==> src/rtl/obs_decoder_score.sv <==
`default_nettype none
// ============================================================================
// Module   : obs_decoder_score
// Purpose  : Decodes the 7-segment pattern in the hero's digit back into its
//            obstacle/bonus code. Then it checks the pattern against the
//            hero's segment mask. Collisions with obstacles cost a life.
//            Overlapping bonuses add saturating points to the score.
//            One evaluation takes three clock cycles: latch, decode, evaluate.
// Ports    : clk, rst_n (sync, active-low)
//            seg_valid, seg_in[6:0], hero_mask[6:0]  - evaluation request
//            restart                                 - game restart
//            busy, code_valid, obs_code[3:0], hit    - evaluation status
//            bonus_pts[5:0], score[9:0], lives[1:0]  - game state
//            game_over, err                          - status flags
// Revision : 1.0 - initial release
// ============================================================================
module obs_decoder_score #(
    parameter int START_LIVES = 3,
    parameter int SCORE_MAX   = 999
) (
    input  logic       clk,
    input  logic       rst_n,
    input  logic       seg_valid,
    input  logic [6:0] seg_in,
    input  logic [6:0] hero_mask,
    input  logic       restart,
    output logic       busy,
    output logic       code_valid,
    output logic [3:0] obs_code,
    output logic       hit,
    output logic [5:0] bonus_pts,
    output logic [9:0] score,
    output logic [1:0] lives,
    output logic       game_over,
    output logic       err
);

    localparam logic [1:0] c_start_lives = 2'(START_LIVES);
    localparam logic [9:0] c_score_max   = 10'(SCORE_MAX);
    localparam logic [3:0] c_code_empty  = 4'd13;
    localparam logic [3:0] c_code_inval  = 4'd15;

    typedef enum logic [1:0] {
        IDLE   = 2'd0,
        DECODE = 2'd1,
        EVAL   = 2'd2,
        OVER   = 2'd3
    } state_t;

    state_t     state_q, state_d;
    logic [6:0] seg_q, seg_d;
    logic [6:0] mask_q, mask_d;
    logic [3:0] code_q, code_d;
    logic       ov_q, ov_d;
    logic       code_valid_q, code_valid_d;
    logic [3:0] obs_code_q, obs_code_d;
    logic       hit_q, hit_d;
    logic [5:0] bonus_pts_q, bonus_pts_d;
    logic [9:0] score_q, score_d;
    logic [1:0] lives_q, lives_d;
    logic       err_q, err_d;

    logic [5:0]  w_pts;
    logic [10:0] w_sum;

    // Inverse of the obstacle pattern ROM (bit6 = a ... bit0 = g).
    function automatic logic [3:0] decode_seg(input logic [6:0] seg);
        logic [3:0] code;
        case (seg)
            7'b0001111: code = 4'd0;
            7'b1100011: code = 4'd1;
            7'b0111000: code = 4'd2;
            7'b0010011: code = 4'd3;
            7'b1000001: code = 4'd4;
            7'b0111111: code = 4'd5;
            7'b0110110: code = 4'd6;
            7'b0010101: code = 4'd7;
            7'b0110001: code = 4'd8;
            7'b1111110: code = 4'd9;
            7'b0110000: code = 4'd10;
            7'b1101101: code = 4'd11;
            7'b1111001: code = 4'd12;
            7'b0000000: code = c_code_empty;
            default:    code = c_code_inval;
        endcase
        return code;
    endfunction

    // Bonus value of the registered code, independent of overlap.
    always_comb begin
        w_pts = 6'd0;
        case (code_q)
            4'd10:   w_pts = 6'd10;
            4'd11:   w_pts = 6'd20;
            4'd12:   w_pts = 6'd30;
            default: w_pts = 6'd0;
        endcase
    end

    // One extra bit keeps the sum from wrapping before the saturation compare.
    assign w_sum = {1'b0, score_q} + {5'b0, w_pts};

    always_comb begin
        state_d      = state_q;
        seg_d        = seg_q;
        mask_d       = mask_q;
        code_d       = code_q;
        ov_d         = ov_q;
        code_valid_d = 1'b0;
        hit_d        = 1'b0;
        obs_code_d   = obs_code_q;
        bonus_pts_d  = bonus_pts_q;
        score_d      = score_q;
        lives_d      = lives_q;
        err_d        = err_q;

        if (restart) begin
            // Restart discards any evaluation in flight.
            state_d     = IDLE;
            score_d     = 10'd0;
            lives_d     = c_start_lives;
            err_d       = 1'b0;
            bonus_pts_d = 6'd0;
            obs_code_d  = 4'd0;
        end else begin
            case (state_q)
                IDLE: begin
                    if (seg_valid) begin
                        seg_d   = seg_in;
                        mask_d  = hero_mask;
                        state_d = DECODE;
                    end
                end
                DECODE: begin
                    code_d  = decode_seg(seg_q);
                    ov_d    = |(seg_q & mask_q);
                    state_d = EVAL;
                end
                EVAL: begin
                    code_valid_d = 1'b1;
                    obs_code_d   = code_q;
                    bonus_pts_d  = 6'd0;
                    state_d      = IDLE;
                    if (code_q <= 4'd9 && ov_q) begin
                        hit_d = 1'b1;
                        if (lives_q != 2'd0) begin
                            lives_d = lives_q - 2'd1;
                        end
                        if (lives_q <= 2'd1) begin
                            state_d = OVER;
                        end
                    end else if (w_pts != 6'd0 && ov_q) begin
                        bonus_pts_d = w_pts;
                        if (w_sum > {1'b0, c_score_max}) begin
                            score_d = c_score_max;
                        end else begin
                            score_d = w_sum[9:0];
                        end
                    end
                    if (code_q == c_code_inval) begin
                        err_d = 1'b1;
                    end
                end
                OVER: begin
                    state_d = OVER;
                end
                default: begin
                    state_d = IDLE;
                end
            endcase
        end
    end

    always_ff @(posedge clk) begin
        if (!rst_n) begin
            state_q      <= IDLE;
            seg_q        <= 7'd0;
            mask_q       <= 7'd0;
            code_q       <= 4'd0;
            ov_q         <= 1'b0;
            code_valid_q <= 1'b0;
            obs_code_q   <= 4'd0;
            hit_q        <= 1'b0;
            bonus_pts_q  <= 6'd0;
            score_q      <= 10'd0;
            lives_q      <= c_start_lives;
            err_q        <= 1'b0;
        end else begin
            state_q      <= state_d;
            seg_q        <= seg_d;
            mask_q       <= mask_d;
            code_q       <= code_d;
            ov_q         <= ov_d;
            code_valid_q <= code_valid_d;
            obs_code_q   <= obs_code_d;
            hit_q        <= hit_d;
            bonus_pts_q  <= bonus_pts_d;
            score_q      <= score_d;
            lives_q      <= lives_d;
            err_q        <= err_d;
        end
    end

    assign busy       = (state_q == DECODE) || (state_q == EVAL);
    assign game_over  = (state_q == OVER);
    assign code_valid = code_valid_q;
    assign obs_code   = obs_code_q;
    assign hit        = hit_q;
    assign bonus_pts  = bonus_pts_q;
    assign score      = score_q;
    assign lives      = lives_q;
    assign err        = err_q;

endmodule
`default_nettype wire
==> config.mk <==
export PLATFORM = asap7
export DESIGN_NAME = obs_decoder_score
export DESIGN_NICKNAME = d
export VERILOG_FILES = /design/src/rtl/obs_decoder_score.sv
export SDC_FILE = /design/constraint.sdc
export NUM_CORES = 1
export LEC_CHECK = 0
export ABC_AREA = 1
export ABC_CLOCK_PERIOD_IN_PS = 580
export CAP_MARGIN = 10
export CORE_ASPECT_RATIO = 0.7
export CORE_MARGIN = 3
export CORE_UTILIZATION = 40
export CORNER = WC
export CTS_CLUSTER_SIZE = 24
export DETAILED_ROUTE_END_ITERATION = 10
export DONT_BUFFER_PORTS = 1
export SKIP_LAST_GASP = 1
export SYNTH_ARGS = -nofsm -noshare
export SYNTH_HDL_FRONTEND = slang
export SYNTH_SLANG_ARGS = --single-unit
==> constraint.sdc <==
# times in ps, capacitances in fF
create_clock -name clk -period 580 [get_ports clk]
set_input_delay 116 -clock clk [delete_from_list [all_inputs] [get_ports clk]]
set_output_delay 116 -clock clk [all_outputs]
set_load 10 [all_outputs]
==> out/summary.txt, run 1 <==
status -> complete, no violations
Synth Register Bits -> 42
CTS tree -> done
Die Width -> 18.0 um
Sink Count -> 42
first-pass GRT wire length -> 1.26 mm
unrepaired setup endpoints after global routing -> true
vias per std cell -> 6.31
# DRC -> 0
H-tree depth -> 2
final setup violation count -> 0
Tmin final -> 574 ps
Clock Tree Root -> BUFx4
CTS clk-pin slew, worst paths -> 39 ps
Layout Skew -> 6.58 ps
Die H -> 14.4 um
count leader, synth -> INVx1
total global-route track usage -> 0.0380
Clock Latency Late Sink -> 84 ps
Slew Limit Fails -> 0
Placement Rows -> 30
max-cap viol count -> 0
worst slew pin tran -> 183 ps
worst hold path class -> in2reg
GPL Wtd Cong -> 0.553
Avg Inst Size Synth -> 0.111 um2
wire length per cell -> 1.85 um
PortBufs -> 0
Ports -> 45
fin crit share -> 0.990
nets@finish -> 397
Yosys top cell by area -> DFFHQNx1
critical path peak fanout -> 5
startpoint types -> register
WL final -> 813 um
R2R Path End -> score[0]
Worst Path Arrival -> 635 ps
Seq/Total Area, Yosys -> 0.304
Vias -> 2771
top cells by area, synth -> DFFHQNx1, NAND2x1, INVx1
Worst Setup End Kind -> register
post-synthesis async set-or-reset flop share -> 0
Synthesis Warnings -> 1
worst setup path endpoint -> score[0]
P_leak -> 553 nW
number of CTS-inserted buffers -> 5
core area -> 96.7 um2
placed insts -> 421
top cell type's share of synthesized area -> 0.304
FF-to-FF Start -> code_q[2]
clk buf depth -> 2
P&R area growth vs syn -> 8.22%
# hold bufs at CTS -> 0
relative max-transition margin -> 0.429
Synth Cell Area -> 40.3 um2
HPWL after DPL -> 671 um
starting density of the core -> 0.417
vias in the first global route -> 2487
fmax -> 1740 MHz
n_diodes -> 0
Layout Utilization -> 0.451
post-route ant nets -> 0
ratio of cells with drive above 1 in the final layout -> 0.240
Fillers -> 495
1st-pass router iterations -> 4
largest net degree at the start of global routing -> 16
Overflow after GRT -> 0
DIE AREA -> 259 um2
R2R setup slack -> 6 ps
crit path kind -> reg2reg
Final Hold Fails -> 0
dominant synthesized flop cell -> DFFHQNx1
Worst Reg-to-Reg Cells -> 15
final non-filler cell total -> 439
cell count after synthesis -> 364
Iteration-0 DRC Markers -> 77
Synth cell types -> 32
Critical Path RT -> 641 ps
Peak VDD IR -> 1170 uV
PD cells -> 3150 mW/mm2
crit path from -> code_q[2]
Synth top cells by count -> INVx1, NAND2x1, DFFHQNx1
layout by cell type (no fill, tap or decap), types with 5 or more instances in the layout:
| cell | count |
|---|---|
| OR3x1 | 8 |
| NAND2x1 | 45 |
| OA211x2 | 15 |
| BUFx2 | 30 |
| AOI21x1 | 23 |
| AO21x1 | 13 |
| DFFHQNx1 | 42 |
| OAI21x1 | 12 |
| AND2x2 | 11 |
| AND3x1 | 14 |
| NOR2x1 | 26 |
| INVx1 | 78 |
| AND4x1 | 6 |
| AO22x1 | 5 |
| OA21x2 | 5 |
| BUFx4 | 5 |
| XOR2x2 | 6 |
layout make-up:
cell class	count	area [um2]	area share
Clock buffer	7	1.02	0.0234
Multi-Input combinational cell	213	22.4	0.514
Sequential cell	42	12.2	0.281
Clock inverter	1	0.0729	0.00167
Inverter	82	3.65	0.0836
Tap cell	60	1.75	0.0401
Tie cell	2	0.0875	0.00201
Timing Repair Buffer	32	2.38	0.0545
worst max-delay path: stages (launching register included):
cell	delay, ps
DFFHQNx1	108
NOR2x1	31
BUFx2	43
NAND2x2	26
NAND2x2	18
INVx2	21
FAx1	35
INVx1	32
AOI21x1	28
OAI21x1	39
NOR3x2	38
NOR2x2	27
NAND2x2	17
NOR3x1	25
OAI21x1	35
AOI21x1	25
metrics by stage:
step / worst slack [ps] / hold slack [ps] / total power [W] / TNS, ps / instance area, um2
finish: 5.67 / 35.3 / 0.000137 / 0 / 43.6
global route: -29.0 / 29.2 / 0.000141 / -205 / 43.6
CTS: -0.377 / 32.6 / 0.000138 / -0.377 / 43.4
detailed placement: -8.06 / 81.9 / 0.0000896 / -31.2 / 41.7
global placement: 6.75 / 82.1 / 0.0000896 / 0 / 41.7
floorplan: -7.36 / 76.7 / 0.0000898 / -36.4 / 40.3
flip-flops by register name, summed over array words and instances, names as in the netlist:
signal      count
bonus_pts       2
lives           2
score          10
ov_q            1
err             1
code_q          4
state_q         2
code_valid      1
obs_code        4
mask_q          7
seg_q           7
hit             1
kinds of logic (layout without fill, tap and decap cells):
| logic type | count (synthesis) | in the layout | synth area share |
|---|---|---|---|
| adder cells (fa/ha/maj) | 1 | 1 | 0.00507 |
| buffers and inverters | 108 | 122 | 0.139 |
| flip-flops | 42 | 42 | 0.304 |
| AO/OA/AOI/OAI | 76 | 76 | 0.214 |
| AND/OR/NAND/NOR | 130 | 130 | 0.312 |
| other | 1 | 2 | 0.00109 |
| XOR/XNOR | 6 | 6 | 0.0239 |
report_power, final:
part | internal [W] | leakage, nW | switching [W] | total [W]
Clock | 0.0000276 | 20.2 | 0.0000226 | 0.0000502
Combinational | 0.00000619 | 422 | 0.00000933 | 0.0000159
Sequential | 0.0000695 | 111 | 0.00000152 | 0.0000711
Total | 0.000103 | 553 | 0.0000334 | 0.000137
layer usage:
layer / wire length (um) / global-route usage
M7: 0 / 0
M6: 0 / 0
M5: 24 / 0.00892
M4: 120 / 0.0307
M3: 310 / 0.0600
M2: 357 / 0.0880
worst min path at each step:
stage | from | endpoint | slack (ps) | cells past startpoint
5_1_grt | rst_n | mask_q[1] | 29 | 1
3_3_place_gp | score[0] | score[0] | 82 | 1
6_report | rst_n | mask_q[1] | 35 | 1
2_1_floorplan | score[0] | score[0] | 77 | 1
3_5_place_dp | score[0] | score[0] | 82 | 1
4_1_cts | rst_n | mask_q[1] | 33 | 1
timing repair:
| item | 4_1_cts | 5_1_grt |
|---|---|---|
| gates resized for setup | 1 | 0 |
| setup buffers | 8 | 2 |
| endpoints found under the setup margin | 7 | 10 |
| cloned | 0 | 0 |
| pin swaps | 7 | 4 |
Note: power is estimated with default switching activity, not from simulation.
==> inputs of run 2 (changes only) <==
--- a/config.mk
+++ b/config.mk
@@ -15,7 +15,9 @@
 export CTS_CLUSTER_SIZE = 24
 export DETAILED_ROUTE_END_ITERATION = 10
 export DONT_BUFFER_PORTS = 1
+export MAX_ROUTING_LAYER = M5
 export SKIP_LAST_GASP = 1
+export SLEW_MARGIN = 20
 export SYNTH_ARGS = -nofsm -noshare
 export SYNTH_HDL_FRONTEND = slang
 export SYNTH_SLANG_ARGS = --single-unit
==> out/summary.txt, run 2 (same netlist as run 1, synthesis figures left out) <==
Final Hold Fails -> 0
power share of the clock group -> 0.395
combinational share of power -> 0.111
final worst setup slack -> -4.76 ps
Layout Skew -> 6.09 ps
CTS clk-pin slew, worst paths -> 42 ps
Vias -> 2819
# DRC -> 0
CP Cell Sequence -> NOR2x1 -> INVx1 -> NOR2x1 -> NOR2x1 -> NOR2x1 -> INVx2 -> FAx1 -> INVx1 -> AOI21x1 -> OAI21x1 -> NOR3x2 -> NOR2x2 -> NAND2x2 -> NOR3x1 -> OAI21x1 -> AOI21x1
P&R area growth vs syn -> 8.69%
fmax -> 1710 MHz
vias per std cell -> 6.42
startpoint types -> register
sequential power share -> 0.494
area of the multi-input gates -> 22.4 um2
final setup violation count -> 7
Final Instance Area -> 43.8 um2
post-route ant nets -> 0
WL final -> 813 um
Fillers -> 524
clk buf depth -> 2
status -> finished with violations
Clock Latency Late Sink -> 85 ps
Iteration-0 DRC Markers -> 86
critical path peak fanout -> 5
starting density of the core -> 0.417
worst slew pin tran -> 182 ps
GPL Wtd Cong -> 0.610
number of CTS-inserted buffers -> 5
P_leak -> 559 nW
CP peak stage delay -> 109 ps
n_diodes -> 0
fin crit share -> 1.01
Placement Rows -> 30
relative max-transition margin -> 0.431
H-tree depth -> 2
Clock Tree Root -> BUFx4
hold_ws -> 31.3 ps
first-pass GRT wire length -> 1.26 mm
failing checks -> setup timing
Tmin final -> 585 ps
max-cap viol count -> 0
total global-route track usage -> 0.0494
Die H -> 14.4 um
unrepaired setup endpoints after global routing -> true
Critical Path RT -> 641 ps
core area -> 96.7 um2
CP dominant cell by count -> NOR2x1
ratio of cells with drive above 1 in the final layout -> 0.243
number of cells on the critical path -> 16
Ports -> 45
vias in the first global route -> 2476
most common cell after layout, fill and taps aside -> INVx1
PortBufs -> 0
nets@finish -> 397
Sink Count -> 42
WL M4 -> 121 um
DIE AREA -> 259 um2
Psw -> 0.0000355 W
M3 wire len -> 293 um
Top delay family on crit path -> simple AND/OR/NAND/NOR gates
Worst Path Arrival -> 646 ps
placed cell area -> 41.7 um2
HPWL after DPL -> 669 um
Slew Limit Fails -> 0
crit path kind -> reg2reg
CP max stage cell -> DFFHQNx1
number of flip-flops in the largest register -> 10
hold path cells -> 1
1st-pass router iterations -> 4
register area -> 12.2 um2
Worst Reg-to-Reg Cells -> 16
most frequent cells in the layout -> INVx1, NAND2x1, DFFHQNx1
M2 WL -> 362 um
Net Sw Frac -> 0.247
Peak VDD IR -> 1590 uV
Worst Setup End Kind -> register
worst hold path class -> in2reg
Final TNS setup -> -21.9 ps
CTS tree -> done
internal power -> 0.000108 W
largest net degree at the start of global routing -> 16
Die Width -> 18.0 um
wire length per cell -> 1.85 um
Overflow after GRT -> 0
PD cells -> 3290 mW/mm2
R2R setup slack -> -5 ps
Bufs and invs on worst path -> 3
==> run 2: per-stage QoR <==
| step | std cells | worst slack, ps | total power [W] | utilization |
|---|---|---|---|---|
| after floorplan | 365 | -7.36 | 0.0000898 | - |
| after global routing | 439 | -44.2 | 0.000148 | 0.453 |
| after detailed placement | 421 | -5.77 | 0.0000896 | 0.432 |
| after global placement | 421 | 7.63 | 0.0000896 | 0.432 |
| final | 439 | -4.76 | 0.000144 | 0.453 |
| after CTS | 434 | -2.99 | 0.000145 | 0.448 |
==> run 2: layout make-up <==
class | instances | share of cell area
Tap cell | 60 | 0.0400
Clock buffer | 7 | 0.0263
Tie cell | 2 | 0.00200
Timing Repair Buffer | 32 | 0.0546
Inverter | 82 | 0.0836
Sequential cell | 42 | 0.280
Multi-Input combinational cell | 213 | 0.511
Clock inverter | 1 | 0.00233
==> run 2: what timing repair did <==
action	in CTS	in global routing
hold buffers	0	0
pin swaps	0	9
gates resized for setup	0	2
setup buffers	5	5
setup endpoints to repair	6	10
==> run 2: worst paths after layout <==
kind,end,from
worst max register to register,score[0],code_q[2]
worst max-delay path,score[0],code_q[2]
worst min-delay path,mask_q[1],rst_n
worst min register to register,score[0],score[0]
==> run 2: layer usage <==
layer	up-vias	GRT usage	share of wire
M1	1163	-	-
M2	1461	0.0922	0.45
M3	165	0.0537	0.36
M4	30	0.0301	0.15
M5	0	0.0134	0.044
M6	0	-	0
M7	-	-	0
==> run 2: power by group through the flow <==
stage	clock [W]	sequential [W]	combinational, W
6_report	0.0000569	0.0000710	0.0000160
5_1_grt	0.0000603	0.0000711	0.0000169
4_1_cts	0.0000578	0.0000710	0.0000159
3_5_place_dp	0	0.0000739	0.0000157
3_3_place_gp	0	0.0000739	0.0000157
2_1_floorplan	0	0.0000737	0.0000161
==> inputs of run 3 (changes only) <==
--- a/config.mk
+++ b/config.mk
@@ -5,17 +5,18 @@
 export SDC_FILE = /design/constraint.sdc
 export NUM_CORES = 1
 export LEC_CHECK = 0
-export ABC_AREA = 1
+export ABC_AREA = 0
 export ABC_CLOCK_PERIOD_IN_PS = 580
 export CAP_MARGIN = 10
 export CORE_ASPECT_RATIO = 0.7
 export CORE_MARGIN = 3
-export CORE_UTILIZATION = 40
+export CORE_UTILIZATION = 48
 export CORNER = WC
 export CTS_CLUSTER_SIZE = 24
 export DETAILED_ROUTE_END_ITERATION = 10
 export DONT_BUFFER_PORTS = 1
 export MAX_ROUTING_LAYER = M5
+export PLACE_DENSITY = 0.67
 export SKIP_LAST_GASP = 1
 export SLEW_MARGIN = 20
 export SYNTH_ARGS = -nofsm -noshare
==> out/summary.txt, run 3 <==
top cell type's share of synthesized area -> 0.304
placed cell area -> 40.7 um2
Critical Path RT -> 636 ps
R2R Path End -> score[2]
Iteration-0 DRC Markers -> 135
final setup violation count -> 3
final worst setup slack -> -2.66 ps
vias in the first global route -> 2489
relative max-transition margin -> 0.319
worst hold path class -> in2reg
CTS tree -> done
Layout Utilization -> 0.528
# hold bufs at CTS -> 0
Vias -> 2902
Clock Tree Root -> BUFx4
largest net degree at the start of global routing -> 29
ratio of cells with drive above 1 in the final layout -> 0.324
Final Hold Fails -> 0
Worst Path Arrival -> 639 ps
CTS clk-pin slew, worst paths -> 37 ps
fmax -> 1720 MHz
PortBufs -> 0
Placement Rows -> 27
fin crit share -> 1.00
dominant synthesized flop cell -> DFFHQNx1
startpoint types -> register
count leader, synth -> DFFHQNx1
Synth Register Bits -> 42
Ports -> 45
H-tree depth -> 2
Synth top cells by count -> DFFHQNx1, BUFx2, INVx1
Peak VDD IR -> 1610 uV
GPL Wtd Cong -> 0.641
PD cells -> 3380 mW/mm2
core area -> 79.5 um2
worst slew pin tran -> 218 ps
Yosys top cell by area -> DFFHQNx1
1st-pass router iterations -> 6
HPWL after DPL -> 686 um
Overflow after GRT -> 0
P&R area growth vs syn -> 4.39%
n_diodes -> 0
area of the multi-input gates -> 22.6 um2
wire length per cell -> 2.25 um
FF-to-FF Start -> code_q[2]
clk buf depth -> 2
Tmin final -> 583 ps
R2R setup slack -> -3 ps
max-cap viol count -> 0
Final Instance Area -> 42.0 um2
Avg Inst Size Synth -> 0.122 um2
hold path start -> rst_n
WL final -> 858 um
total global-route track usage -> 0.0581
Clock Latency Late Sink -> 83 ps
first-pass GRT wire length -> 1.34 mm
failing checks -> setup timing
Die H -> 13.7 um
most common cell after layout, fill and taps aside -> DFFHQNx1
post-route ant nets -> 0
Worst Reg-to-Reg Cells -> 11
vias per std cell -> 7.62
number of flip-flops in the largest register -> 10
critical path peak fanout -> 5
Seq/Total Area, Yosys -> 0.304
register area -> 12.2 um2
top cells by area, synth -> DFFHQNx1, OA211x2, BUFx2
Worst Setup End Kind -> register
Die Width -> 16.9 um
hold path endpoint -> code_q[3]
Synth Cell Area -> 40.2 um2
Slew Limit Fails -> 0
P_leak -> 531 nW
Synth cell types -> 41
DIE AREA -> 231 um2
post-synthesis async set-or-reset flop share -> 0
starting density of the core -> 0.506
unrepaired setup endpoints after global routing -> true
Fillers -> 411
crit path kind -> reg2reg
Sink Count -> 42
Layout Skew -> 5.52 ps
hold path cells -> 1
status -> finished with violations
number of CTS-inserted buffers -> 5
cell count after synthesis -> 330
most frequent cells in the layout -> DFFHQNx1, INVx1, BUFx2
Synthesis Warnings -> 1
# DRC -> 0
nets@finish -> 345
==> run 3: changes by cell type in the layout (fill, tap and decap cells not counted), moves of 10 or more <==
cell     before  now
OAI21x1      12    2
AOI21x1      23    6
OA211x2      15   25
OR4x1         2   14
NOR2x1       26   14
NAND2x1      45   27
INVx1        77   37
==> run 3: stage by stage <==
stage | instances | setup TNS, ps | worst slack [ps] | total power (W) | hold slack [ps]
3_5_place_dp | 371 | -11.2 | -6.74 | 0.0000938 | 79.1
5_1_grt | 381 | -162 | -20.5 | 0.000146 | 34.4
6_report | 381 | -4.43 | -2.66 | 0.000142 | 38.0
3_3_place_gp | 371 | 0 | 2.78 | 0.0000937 | 75.7
4_1_cts | 380 | 0 | 1.65 | 0.000142 | 36.6
2_1_floorplan | 331 | -154 | -45.0 | 0.0000942 | 73.9
==> run 3: kinds of logic (layout without fill, tap and decap cells) <==
| kind of cell | count (synthesis) | count (layout) | share of synthesized area |
|---|---|---|---|
| AND/OR/NAND/NOR | 108 | 108 | 0.247 |
| AO/OA/AOI/OAI | 85 | 85 | 0.277 |
| buffers and inverters | 85 | 81 | 0.134 |
| flip-flops | 42 | 42 | 0.304 |
| XOR/XNOR | 7 | 7 | 0.0283 |
| adder cells (fa/ha/maj) | 2 | 2 | 0.00834 |
| other | 1 | 2 | 0.00109 |
==> run 3: how the worst max path moves through the flow <==
stage                          end  cells after the start      start  slack (ps)
after detailed placement  score[8]                     10  code_q[1]          -7
final                     score[2]                     11  code_q[2]          -3
after CTS                 score[8]                     11  code_q[2]           2
after floorplan           score[8]                     12  code_q[2]         -45
after global placement    score[8]                     10  code_q[1]           3
after global routing      score[2]                     11  code_q[2]         -20
==> run 3: layer usage <==
layer | GRT usage | wire [um] | vias up | share of wire
M2 | 0.108 | 357 | 1531 | 0.42
M6 | - | 0 | 0 | 0
M7 | - | 0 | - | 0
M3 | 0.0705 | 339 | 209 | 0.40
M4 | 0.0296 | 130 | 36 | 0.15
M1 | - | - | 1126 | -
M5 | 0.0116 | 31 | 0 | 0.036
==> run 3: layout make-up <==
class	instances	share of cell area
timing repair buffer	32	0.0597
sequential	42	0.292
clock inverter	1	0.00174
multi-input combinational	202	0.537
tap	54	0.0375
tie	2	0.00208
clock buffer	7	0.0243
inverter	41	0.0458
==> run 3: where the power goes <==
| part | internal (W) | switching [W] | total (W) |
|---|---|---|---|
| Clock | 0.0000276 | 0.0000230 | 0.0000506 |
| Sequential | 0.0000696 | 0.00000401 | 0.0000737 |
| Combinational | 0.00000842 | 0.00000877 | 0.0000176 |
==> run 3: what timing repair did <==
| item | in CTS | in global routing |
|---|---|---|
| setup endpoints to repair | 9 | 9 |
| pin swaps | 0 | 2 |
| gates resized for setup | 0 | 1 |
| setup buffers | 1 | 1 |
==> run 3: critical path, cell delays in order (launching register included) <==
cell and delay (ps):
DFFHQNx1 103, BUFx6f 40, INVx5 9, OR4x1 60, AND2x2 40, FAx1 39, INVx1 23, OR3x1 47
AO21x1 42, OR4x1 66, OA31x2 60, AOI221x1 26
